==> src/rtl/float_pkg.sv <==
// Shared constants and operand-class type for the float add stage.
package float_pkg;

   localparam int          EXP_W   = 8;
   localparam int          FRAC_W  = 23;
   localparam logic [7:0]  EXP_MAX = 8'hFF;
   localparam logic [31:0] QNAN    = 32'h7FC0_0000;

   // Operand classes the adder cannot handle on its own.
   typedef struct packed {
      logic zero;      // exponent 0 (zero or denormal, denormals flushed)
      logic special;   // exponent all-ones (Inf or NaN)
   } fp_class_t;

endpackage

==> src/rtl/float_classify.sv <==
// Combinational classifier for one IEEE-754 single operand.
module float_classify
   import float_pkg::*;
(
   input  logic [31:0] operand,
   output fp_class_t   cls
);

   logic [EXP_W-1:0] exp_field;

   assign exp_field   = operand[FRAC_W +: EXP_W];
   assign cls.zero    = (exp_field == '0);
   assign cls.special = (exp_field == EXP_MAX);

endmodule

==> src/rtl/float_add_stage.sv <==
// Two-stage issue/retire wrapper around an external combinational FloatAdder.
// S1 holds the operands (which drive the adder) plus their classification;
// S2 holds the selected result until the consumer takes it.
module float_add_stage
   import float_pkg::*;
#(
   parameter int TAG_W = 5,
   parameter int CNT_W = 16
)
(
   input  logic             clk,
   input  logic             rst,
   input  logic             in_valid,
   output logic             in_ready,
   input  logic [31:0]      in_a,
   input  logic [31:0]      in_b,
   input  logic [TAG_W-1:0] in_tag,
   output logic [31:0]      add_num1,
   output logic [31:0]      add_num2,
   input  logic [31:0]      add_sum,
   output logic             out_valid,
   input  logic             out_ready,
   output logic [31:0]      out_sum,
   output logic [TAG_W-1:0] out_tag,
   output logic             out_bypass,
   output logic             out_invalid,
   output logic [CNT_W-1:0] op_count
);

   // S1 state
   logic             s1_valid_reg;
   logic [31:0]      a_reg;
   logic [31:0]      b_reg;
   logic [TAG_W-1:0] s1_tag_reg;
   fp_class_t        a_cls_reg;
   fp_class_t        b_cls_reg;
   logic             cancel_reg;

   // S2 state
   logic             s2_valid_reg;
   logic [31:0]      sum_reg;
   logic [TAG_W-1:0] s2_tag_reg;
   logic             bypass_reg;
   logic             invalid_reg;
   logic [CNT_W-1:0] count_reg;

   // Combinational helpers
   logic [31:0]      in_ops [2];
   fp_class_t        in_cls [2];
   logic             in_cancel;
   logic             s2_free;
   logic             s1_adv;
   logic             accept;
   logic             retire;
   logic [31:0]      sum_next;
   logic             bypass_next;
   logic             invalid_next;

   assign in_ops[0] = in_a;
   assign in_ops[1] = in_b;

   generate
      for (genvar gi = 0; gi < 2; gi++) begin : g_cls
         float_classify u_classify (
            .operand (in_ops[gi]),
            .cls     (in_cls[gi])
         );
      end
   endgenerate

   // Exact cancellation only matters when both operands are ordinary normals;
   // zero and special cases are resolved by higher-priority rules.
   assign in_cancel = (in_a[30:0] == in_b[30:0]) && (in_a[31] != in_b[31]) &&
                      !in_cls[0].zero && !in_cls[0].special &&
                      !in_cls[1].zero && !in_cls[1].special;

   assign s2_free  = !s2_valid_reg || out_ready;
   assign s1_adv   = s1_valid_reg && s2_free;
   assign in_ready = !s1_valid_reg || s2_free;
   assign accept   = in_valid && in_ready;
   assign retire   = s2_valid_reg && out_ready;

   // Result select for the S1 -> S2 transfer, highest priority first.
   always_comb begin
      sum_next     = add_sum;
      bypass_next  = 1'b0;
      invalid_next = 1'b0;
      if (a_cls_reg.special || b_cls_reg.special) begin
         sum_next     = QNAN;
         bypass_next  = 1'b1;
         invalid_next = 1'b1;
      end else if (a_cls_reg.zero && b_cls_reg.zero) begin
         sum_next    = {a_reg[31] & b_reg[31], 31'b0};
         bypass_next = 1'b1;
      end else if (a_cls_reg.zero) begin
         sum_next    = b_reg;
         bypass_next = 1'b1;
      end else if (b_cls_reg.zero) begin
         sum_next    = a_reg;
         bypass_next = 1'b1;
      end else if (cancel_reg) begin
         sum_next    = 32'h0000_0000;
         bypass_next = 1'b1;
      end
   end

   // S1: load on accept, otherwise empty out when the pair moves to S2.
   always_ff @(posedge clk) begin
      if (rst) begin
         s1_valid_reg <= 1'b0;
         a_reg        <= '0;
         b_reg        <= '0;
         s1_tag_reg   <= '0;
         a_cls_reg    <= '0;
         b_cls_reg    <= '0;
         cancel_reg   <= 1'b0;
      end else if (accept) begin
         s1_valid_reg <= 1'b1;
         a_reg        <= in_a;
         b_reg        <= in_b;
         s1_tag_reg   <= in_tag;
         a_cls_reg    <= in_cls[0];
         b_cls_reg    <= in_cls[1];
         cancel_reg   <= in_cancel;
      end else if (s1_adv) begin
         s1_valid_reg <= 1'b0;
      end
   end

   // S2: capture the selected result when S1 advances; hold while stalled.
   always_ff @(posedge clk) begin
      if (rst) begin
         s2_valid_reg <= 1'b0;
         sum_reg      <= '0;
         s2_tag_reg   <= '0;
         bypass_reg   <= 1'b0;
         invalid_reg  <= 1'b0;
      end else if (s1_adv) begin
         s2_valid_reg <= 1'b1;
         sum_reg      <= sum_next;
         s2_tag_reg   <= s1_tag_reg;
         bypass_reg   <= bypass_next;
         invalid_reg  <= invalid_next;
      end else if (retire) begin
         s2_valid_reg <= 1'b0;
      end
   end

   // Retired-operation counter, wraps silently.
   always_ff @(posedge clk) begin
      if (rst) begin
         count_reg <= '0;
      end else if (retire) begin
         count_reg <= count_reg + CNT_W'(1);
      end
   end

   assign add_num1    = a_reg;
   assign add_num2    = b_reg;
   assign out_valid   = s2_valid_reg;
   assign out_sum     = sum_reg;
   assign out_tag     = s2_tag_reg;
   assign out_bypass  = bypass_reg;
   assign out_invalid = invalid_reg;
   assign op_count    = count_reg;

endmodule

==> config.mk <==
export PLATFORM = ihp-sg13g2
export DESIGN_NAME = float_add_stage
export DESIGN_NICKNAME = d
export VERILOG_FILES = /design/src/rtl/float_pkg.sv /design/src/rtl/float_classify.sv /design/src/rtl/float_add_stage.sv
export SDC_FILE = /design/constraint.sdc
export NUM_CORES = 1
export LEC_CHECK = 0
export BUFFER_PORTS_ARGS = -buffer_cell sg13g2_buf_4
export CAP_MARGIN = 20
export CORE_ASPECT_RATIO = 1.4
export CORE_MARGIN = 20
export CORE_UTILIZATION = 56
export DETAILED_ROUTE_END_ITERATION = 6
export HOLD_SLACK_MARGIN = 0.08
export PLACE_DENSITY = 0.87
export SETUP_SLACK_MARGIN = 0.15
export SKIP_LAST_GASP = 1
export SLEW_MARGIN = 10
export SYNTH_ARGS = -nofsm -noshare
export SYNTH_HDL_FRONTEND = slang
export SYNTH_HIERARCHICAL = 1
export SYNTH_SLANG_ARGS = --single-unit
==> constraint.sdc <==
create_clock -name clk -period 2.7 [get_ports clk]
set_input_delay 0.135 -clock clk [delete_from_list [all_inputs] [get_ports clk]]
set_output_delay 0.135 -clock clk [all_outputs]
set_load 0.1 [all_outputs]
[After elaboration in Yosys (flattened, before gate mapping)]
Index checks and enable logic that the tools add are counted.
Storage, ports and cells
  bits in registers: 131
  word-level logic and storage cells: 58
  input port bits: 105
  output and inout bits: 121
Cells by class
  reductions and logical operators: 22
  eq/ne operators: 4
  add/sub/neg operators: 1
  mux-type cells: 15
  bitwise gates (word level): 1
Operators with widths (count)
  $mux W32: 5
  $eq A31 B31 Y1: 1
  $add A16 B1 Y16 const B: 1
  $eq A8 B8 Y1 const B: 2
  $logic_not A8 Y1: 2
  $mux W1: 10
  $logic_and A1 B1 Y1: 9
  $logic_not A1 Y1: 6
  $reduce_bool A2 Y1: 2
  $logic_or A1 B1 Y1: 3
  $and A1 B1 Y1: 1
  $ne A1 B1 Y1: 1

[Depth between registers and ports, before layout]
Gate-level depths: netlist of the first run.
  depth after elaboration: 6
  gate-level depth with buffers: 7
  gate-level depth less buffers: 5

[By module]
The synthesis of the first run kept the hierarchy.
Modules (own cells, without submodules)
  float_add_stage: times used 1, sequential area each 6417.5 µm², cells each 730, area an instance 11716.2 µm²
  float_classify: times used 2, sequential area each 0.0 µm², cells each 6, area an instance 81.6 µm²

[Worst setup path after synthesis of the first run]
No wires, ideal clock.
  path type: flip-flop to flip-flop
  start point: register s2_valid_reg (netlist: out_valid)
  end point: register b_reg[22] (netlist: add_num2[22])
  clock period less this slack: 1.616 ns
  library setup time: 0.127 ns
  stages on the path, launching flop included: 8
  path buffers: 3
  required time: 2.573 ns
  slack: 1.084 ns
  arrival: 1.489 ns
  cells stage by stage: dfrbpq_1 > nand3b_1 > buf_1 > nand2_1 > buf_2 > buf_2 > nand2_1 > a21oi_1
On the way
  word-level cells in the longest chain between the ends: 4
RTL lines
  start: declaration: line float_add_stage.sv:40  | logic s2_valid_reg;
  start signal: assignment: line float_add_stage.sv:133  | s2_valid_reg <= 1'b0;
  start signal: assignment: line float_add_stage.sv:139  | s2_valid_reg <= 1'b1;
  start signal: assignment: line float_add_stage.sv:145  | s2_valid_reg <= 1'b0;
  $logic_not A1 Y1: line float_add_stage.sv:77  | assign s2_free = !s2_valid_reg || out_ready;
  $logic_or A1 B1 Y1: line float_add_stage.sv:77
  $logic_or A1 B1 Y1: line float_add_stage.sv:79  | assign in_ready = !s1_valid_reg || s2_free;
  named net in_ready: line float_add_stage.sv:14  | output logic in_ready,
  $logic_and A1 B1 Y1: line float_add_stage.sv:80  | assign accept = in_valid && in_ready;
  end signal: assignment: line float_add_stage.sv:120  | b_reg <= in_b;
  end: declaration: line float_add_stage.sv:33  | logic [31:0] b_reg;
The timed path passes the listed nets, and every way through them passes these cells.
A chain may end at the register's enable or synchronous reset.

[Worst setup path after layout of the first run]
  start point: register b_cls_reg[1] (netlist bit)
  end point: register sum_reg[12] (netlist: out_sum[12])
On the way
  word-level cells in the longest chain between the ends: 4
  elaborated cells between the ends (all ways): 5
  those cells by class: 4 x mux; 1 x reduce/logical
RTL lines
  start: declaration: line float_add_stage.sv:36  | fp_class_t b_cls_reg;
  start signal: assignment: line float_add_stage.sv:123  | b_cls_reg <= in_cls[1];
  $mux W32: line float_add_stage.sv:98  | end else if (b_cls_reg.zero) begin
  $mux W32: line float_add_stage.sv:95  | end else if (a_cls_reg.zero) begin
  $mux W32 (*): line float_add_stage.sv:92  | end else if (a_cls_reg.zero && b_cls_reg.zero) begin
  $mux W32 (*): line float_add_stage.sv:88  | if (a_cls_reg.special || b_cls_reg.special) begin
  end signal: assignment: line float_add_stage.sv:140  | sum_reg <= sum_next;
  end: declaration: line float_add_stage.sv:41  | logic [31:0] sum_reg;
Every way passes the cells marked *; elsewhere a longest branch is shown, timed or not.

==> out/results.ini, run 1 <==
[grt]
grtUsageTotal=0.181
grt_pass1_vias=7871
grt_max_degree=17
antenna_found_initial=0
grt_pass1_wl_mm=67.2
grt_overflow=0

[logic_synthesis]
yosysMostFrequentCell=nand2_1
syn_inst=742
synth_commonest_cells=210 x nand2_1, 131 x dfrbpq_1, 112 x a21oi_1
yosysSeqAreaShare=0.540
synth.distinct_cells=26
ys_warn_count=5
synth_area_leaders=dfrbpq_1 54%, nand2_1 13%, a21oi_1 8.6%, xor2_1 3.1%, a22oi_1 2.8%
netlist.area_leader.share=0.540
ys_ff_latch=131
avgSynthCellArea_sq_um=16.0
netlist_area_sq_um=11900
synth_area_leader_cell=dfrbpq_1
synth_ff_type=dfrbpq_1

[hold_path]
min_to=out_sum[16]
whs_path_depth=5
hold_class=input pin to flip-flop
min_from=add_sum[16]

[timing]
slew_headroom=0.808
grt_setup_unrepaired=false
worst_slack_ns=0.905
slew_violations=0
worst_pin_slew_ns=0.480
finalHoldViolations=0
setup_viol=0
fin_skew_ns=0.0104
fin_crit_sh=0.665
finalSetupTns_ns=0
fin_crit_ns=1.79
fmax_mhz=557
drv_fanout=1

[worst_setup_path]
startpoint_type=flip-flop
worstSetupStartpoint=b_cls_reg[1]
cp.arrival_ns=2.01
crit_type=flip-flop to flip-flop
worstPathMaxFanout=8
critPathCaptureType=flip-flop
r2r_slack_ns=0.91
reg2reg_depth=7
rr_endpoint=out_sum[12]
reg2reg_from=b_cls_reg[1]
cp.required_ns=2.92

[cells_and_area]
antenna_cells=0
fillCellCount=469
finalNonFillerCells=1251
multi_input_area_sq_um=4980
drive_above_1_share=0.225
fin_nets=1355
ff_latch_area_sq_um=6420
area_growth_pct=60.6

[detailed_routing]
drt_pre_antenna_iters=5
metal3_length_mm=16.5
drt-metal2-wl_mm=23.4
drt_iter0_markers=1078
wirelength_mm=47.1
vias=8455
wl_per_cell_um=37.6
viasPerCell=6.76
ant_nets=0
route.metal4.wl_mm=7.13
drc=0

[clocking]
clock_path_buffers=3
clkLatencyLatePin_ns=0.37
clockRootBuffer=buf_8
htree_levels=5
clk_pin_slew_ns=0.03
cts_tree=done
cts_buffers=49
post_cts_resized=0
postCtsSetupBuffers=0
cts.hold.buffers_added=82
cts_sinks=131

[die]
die-width_um=163
initial_core_util=0.581
die-area_sq_um=34600
num_rows=44
io_pins=226
design.core.area_sq_um=20400
tap_cells=0
die_h_um=212

[place]
place_ws_ns=1.17
globalplace.congestion=0.585
placement.io_buffers=225
hpwl_mm=25.5
dp_cells=1117

[pwr]
powerDensity_nw_per_um2=324
vdd_drop_max_uv=6050
leakagePower_uw=0.304

[outcome]
status=complete, but fails checks
violations=max-fanout violations

[flow_run]
maxCapViolCount=0

[stage by stage]
| step | util | hold WS [ns] | cell area (sq um) | total power [uW] |
|---|---|---|---|---|
| detailed placement | 0.793 | 0.286 | 16200 | 3490 |
| global placement | 0.793 | 0.280 | 16200 | 3480 |
| finish | 0.933 | 0.121 | 19100 | 6180 |
| floorplan | - | 0.238 | 12800 | 3220 |
| global route | 0.933 | 0.0992 | 19100 | 6290 |
| CTS | 0.933 | 0.0802 | 19100 | 6040 |
[where the power goes]
| part | switching (uW) | internal, uW |
|---|---|---|
| Sequential | 52.6 | 2730 |
| Combinational | 542 | 286 |
| Clock | 806 | 1760 |
[cell families (layout without fill, tap and decap cells)]
family / Yosys count / in the layout / synth area share
buf+inv: 67 / 446 / 0.0405
simple gates: 319 / 319 / 0.216
compound gates: 176 / 176 / 0.144
other cells: 1 / 131 / 0.000611
flops: 131 / 131 / 0.540
xor+xnor: 48 / 48 / 0.0586
[layout by cell type (no fill, tap or decap), drive strengths merged, types with 8 or more instances in the layout]
master       Yosys  routed
buf             53     347
nand2          210     210
dfrbpq         131     131
tiehi            1     131
a21oi          112     112
dlygate4sd3      0      82
nor2            33      33
a22oi           31      31
xor2            25      25
nand2b          24      24
o21ai           23      23
xnor2           23      23
inv             14      17
nand4           13      13
a221oi          10      10
nor4            10      10
nand3            8       8
nor3             8       8
[area by class of cell]
cell class | instances | area share
Tie cell | 131 | 0.0498
Clock buffer | 49 | 0.0789
Sequential cell | 131 | 0.336
Clock inverter | 3 | 0.000856
Timing Repair Buffer | 380 | 0.269
Inverter | 14 | 0.00400
Multi-Input combinational cell | 543 | 0.261
[worst max-delay path, cell delays in order (launching register included)]
cell and delay (ns):
dfrbpq_1 0.23, nor2_1 0.40, buf_1 0.30, buf_1 0.24, a22oi_1 0.14, o21ai_1 0.15, nand2b_1 0.09, a21oi_1 0.11
[worst max-delay path by stage]
stage | end | slack [ns] | cells after the start
CTS | out_sum[10] | 1.12 | 7
global route | out_sum[12] | 0.78 | 7
floorplan | add_num2[22] | 1.08 | 7
finish | out_sum[12] | 0.91 | 7
global placement | out_sum[6] | 1.26 | 7
detailed placement | out_sum[10] | 1.17 | 7
[layer usage]
layer / up-vias / GRT usage / part of all wire
Metal1: 3514 / - / -
Metal2: 4088 / 0.505 / 0.50
Metal3: 838 / 0.212 / 0.35
Metal4: 15 / 0.0456 / 0.15
Metal5: - / 0 / 0.0015
Note: power is estimated with default switching activity, not from simulation.
==> run 2: changes to the inputs <==
CORE_UTILIZATION = 47   (was 56)
PLACE_DENSITY = 0.78   (was 0.87)
clock period = 1.6 ns   (was 2.7 ns; I/O delays follow)
==> run 2 against run 1 <==
The run still ends with max-fanout violations unresolved. Power increased by 67%. Combinational power is 66% higher. Core utilization is 15 points lower. Sequential share of layout area fell by 0.73 points. Die area grew 15%. Sequential cell count unchanged. Global-route usage decreased by 5.5 points. Clock power is 65% higher. Sequential power up 69%. Wire length fell by 21%. Critical endpoint is now add_num2[14]. Largest cell class unchanged.
==> out/results.ini, run 2 (synthesis gave the netlist of run 1 again) <==
[cells_and_area]
area_growth_pct=64.2
most-common-layout-cells=227 x buf_4, 208 x nand2_1, 131 x tiehi, 129 x dfrbpq_1, 112 x a21oi_1
fillCellCount=964  ; +110%
final_common_cell=buf_4
ff_latch_area_sq_um=6420  ; about the same
fin_nets=1382  ; +2.0%
drive_above_1_share=0.230  ; +0.00463
antenna_cells=0  ; unchanged
multi_input_area_sq_um=4980  ; +0.15%
stdcell_area_sq_um=19500  ; +2.3%

[timing]
drv_fanout=1  ; unchanged
fin_crit_sh=0.828  ; +0.163
grt_setup_unrepaired=true
slew_headroom=0.840  ; +0.0320
slew_violations=0  ; unchanged
fin_skew_ns=0.00972  ; -0.000631 ns
fin_crit_ns=1.32  ; -0.470 ns
fmax_mhz=755  ; +35%
setup_viol=0  ; unchanged
worst_pin_slew_ns=0.400  ; -0.0803 ns
finalHoldViolations=0  ; unchanged
finalSetupTns_ns=0  ; unchanged

[grt]
grt_overflow=0  ; unchanged
grt_pass1_wl_mm=55.5  ; -17%
grtUsageTotal=0.126  ; -0.0553
grt_max_degree=17  ; unchanged
grt_pass1_vias=7301  ; -7.2%
antenna_found_initial=0  ; unchanged

[detailed_routing]
metal3_length_mm=14.6  ; -12%
wirelength_mm=37.3  ; -21%
route.metal4.wl_mm=2.94  ; -59%
drc=0  ; unchanged
wl_per_cell_um=29.2  ; -23%
drt_pre_antenna_iters=5  ; unchanged
drt-metal2-wl_mm=19.7  ; -16%
drt_iter0_markers=566  ; -47%
viasPerCell=5.68  ; -16%
ant_nets=0  ; unchanged
vias=7262  ; -14%

[place]
hpwl_mm=26.6  ; +4.3%
placed_area_sq_um=16300  ; +0.39%
globalplace.congestion=0.581  ; -0.56%
placement.io_buffers=225  ; unchanged

[clocking]
cts_tree=done
clockRootBuffer=buf_8
cts_sinks=131  ; unchanged
postCtsSetupBuffers=0  ; unchanged
clock_path_buffers=3  ; unchanged
htree_levels=5  ; unchanged
clk_pin_slew_ns=0.03  ; about the same
cts_buffers=49  ; unchanged
clkLatencyLatePin_ns=0.36  ; about the same

[worst_setup_path]
critical_path_depth=6  ; -1
r2r_slack_ns=0.28  ; -0.63 ns
critPathSlowestCell=dfrbpq_2
critical_path.cell_chain=nand3b_1, nand2_2, buf_4, buf_1, nand2_1, a21oi_1
cp_num_buf_inv=2  ; unchanged
reg2reg_depth=6  ; -1
path_delay_family=simple AND/OR/NAND/NOR gates
max_stage_delay_ns=0.21  ; -0.19 ns
crit_type=flip-flop to flip-flop
reg2reg_from=out_valid
cp.arrival_ns=1.54  ; -0.47 ns
cp.required_ns=1.82  ; -1.10 ns
worstPathMaxFanout=8  ; unchanged
critPathCaptureType=flip-flop
rr_endpoint=add_num2[14]
startpoint_type=flip-flop

[die]
die-width_um=174  ; +6.9%
die_h_um=228  ; +7.4%
initial_core_util=0.479  ; -0.102
io_pins=226  ; unchanged
die-area_sq_um=39800  ; +15%
design.core.area_sq_um=24800  ; +21%
num_rows=49  ; +11%
tap_cells=0  ; unchanged

[hold_path]
whs_path_depth=5  ; unchanged
min_to=out_sum[5]
min_from=add_sum[5]
hold_class=input pin to flip-flop

[pwr]
vdd_drop_max_uv=12200  ; +100%
leakagePower_uw=0.522  ; +72%
powerDensity_nw_per_um2=528  ; +63%

[flow_run]
maxCapViolCount=0  ; unchanged

[outcome]
violations=max-fanout violations
status=complete, but fails checks

[run 2: area by class of cell]
class                      count  share of cell area
clock buffer                  49              0.0771
clock inverter                 3            0.000837
inverter                      14             0.00391
multi-input combinational    543               0.255
sequential                   131               0.329
tie                          131              0.0487
timing repair buffer         407               0.285
[run 2: repair_timing]
item / 4_1_cts / 5_1_grt
setup endpoints to repair: 0 / 5
hold buffers: 104 / 0
endpoints found under the hold margin: 109 / 0
gates resized for setup: 0 / 3
[run 2: worst max-delay path by stage]
stage	startpoint	slack (ns)	end
final	out_valid	0.28	add_num2[14]
after floorplan	op_count[1]	0.17	op_count[15]
after detailed placement	out_valid	0.25	out_sum[10]
after global routing	out_valid	0.13	add_num2[14]
after CTS	out_valid	0.25	out_sum[14]
after global placement	out_valid	0.34	out_sum[11]
[run 2: report_power, final]
| group | switching (uW) | internal (uW) |
|---|---|---|
| logic | 860 | 520 |
| registers | 80.5 | 4610 |
| clock network | 1260 | 2960 |
[run 2: worst register-to-register path, delay by kind of cell, from the launching register on]
family,cells,stage delay (ns)
AND/OR/NAND/NOR,3,0.47
buffers and inverters,2,0.35
flip-flops,1,0.21
AO/OA/AOI/OAI,1,0.14
[run 2: layer usage]
layer / track usage / vias to the layer above / part of all wire
Metal1: - / 3547 / -
Metal2: 0.344 / 3378 / 0.53
Metal3: 0.168 / 328 / 0.39
Metal4: 0.0161 / 9 / 0.079
Metal5: 0 / - / 0.00091
[run 2: through the flow]
step | utilization | hold WS, ns | setup slack [ns] | cells | power (uW)
after floorplan | - | 0.183 | 0.166 | 872 | 5430
final | 0.786 | 0.121 | 0.275 | 1278 | 10300
after CTS | 0.786 | 0.0844 | 0.247 | 1278 | 10300
after detailed placement | 0.656 | 0.254 | 0.252 | 1122 | 5900
after global placement | 0.656 | 0.254 | 0.338 | 1122 | 5890
after global routing | 0.786 | 0.0828 | 0.133 | 1278 | 10600
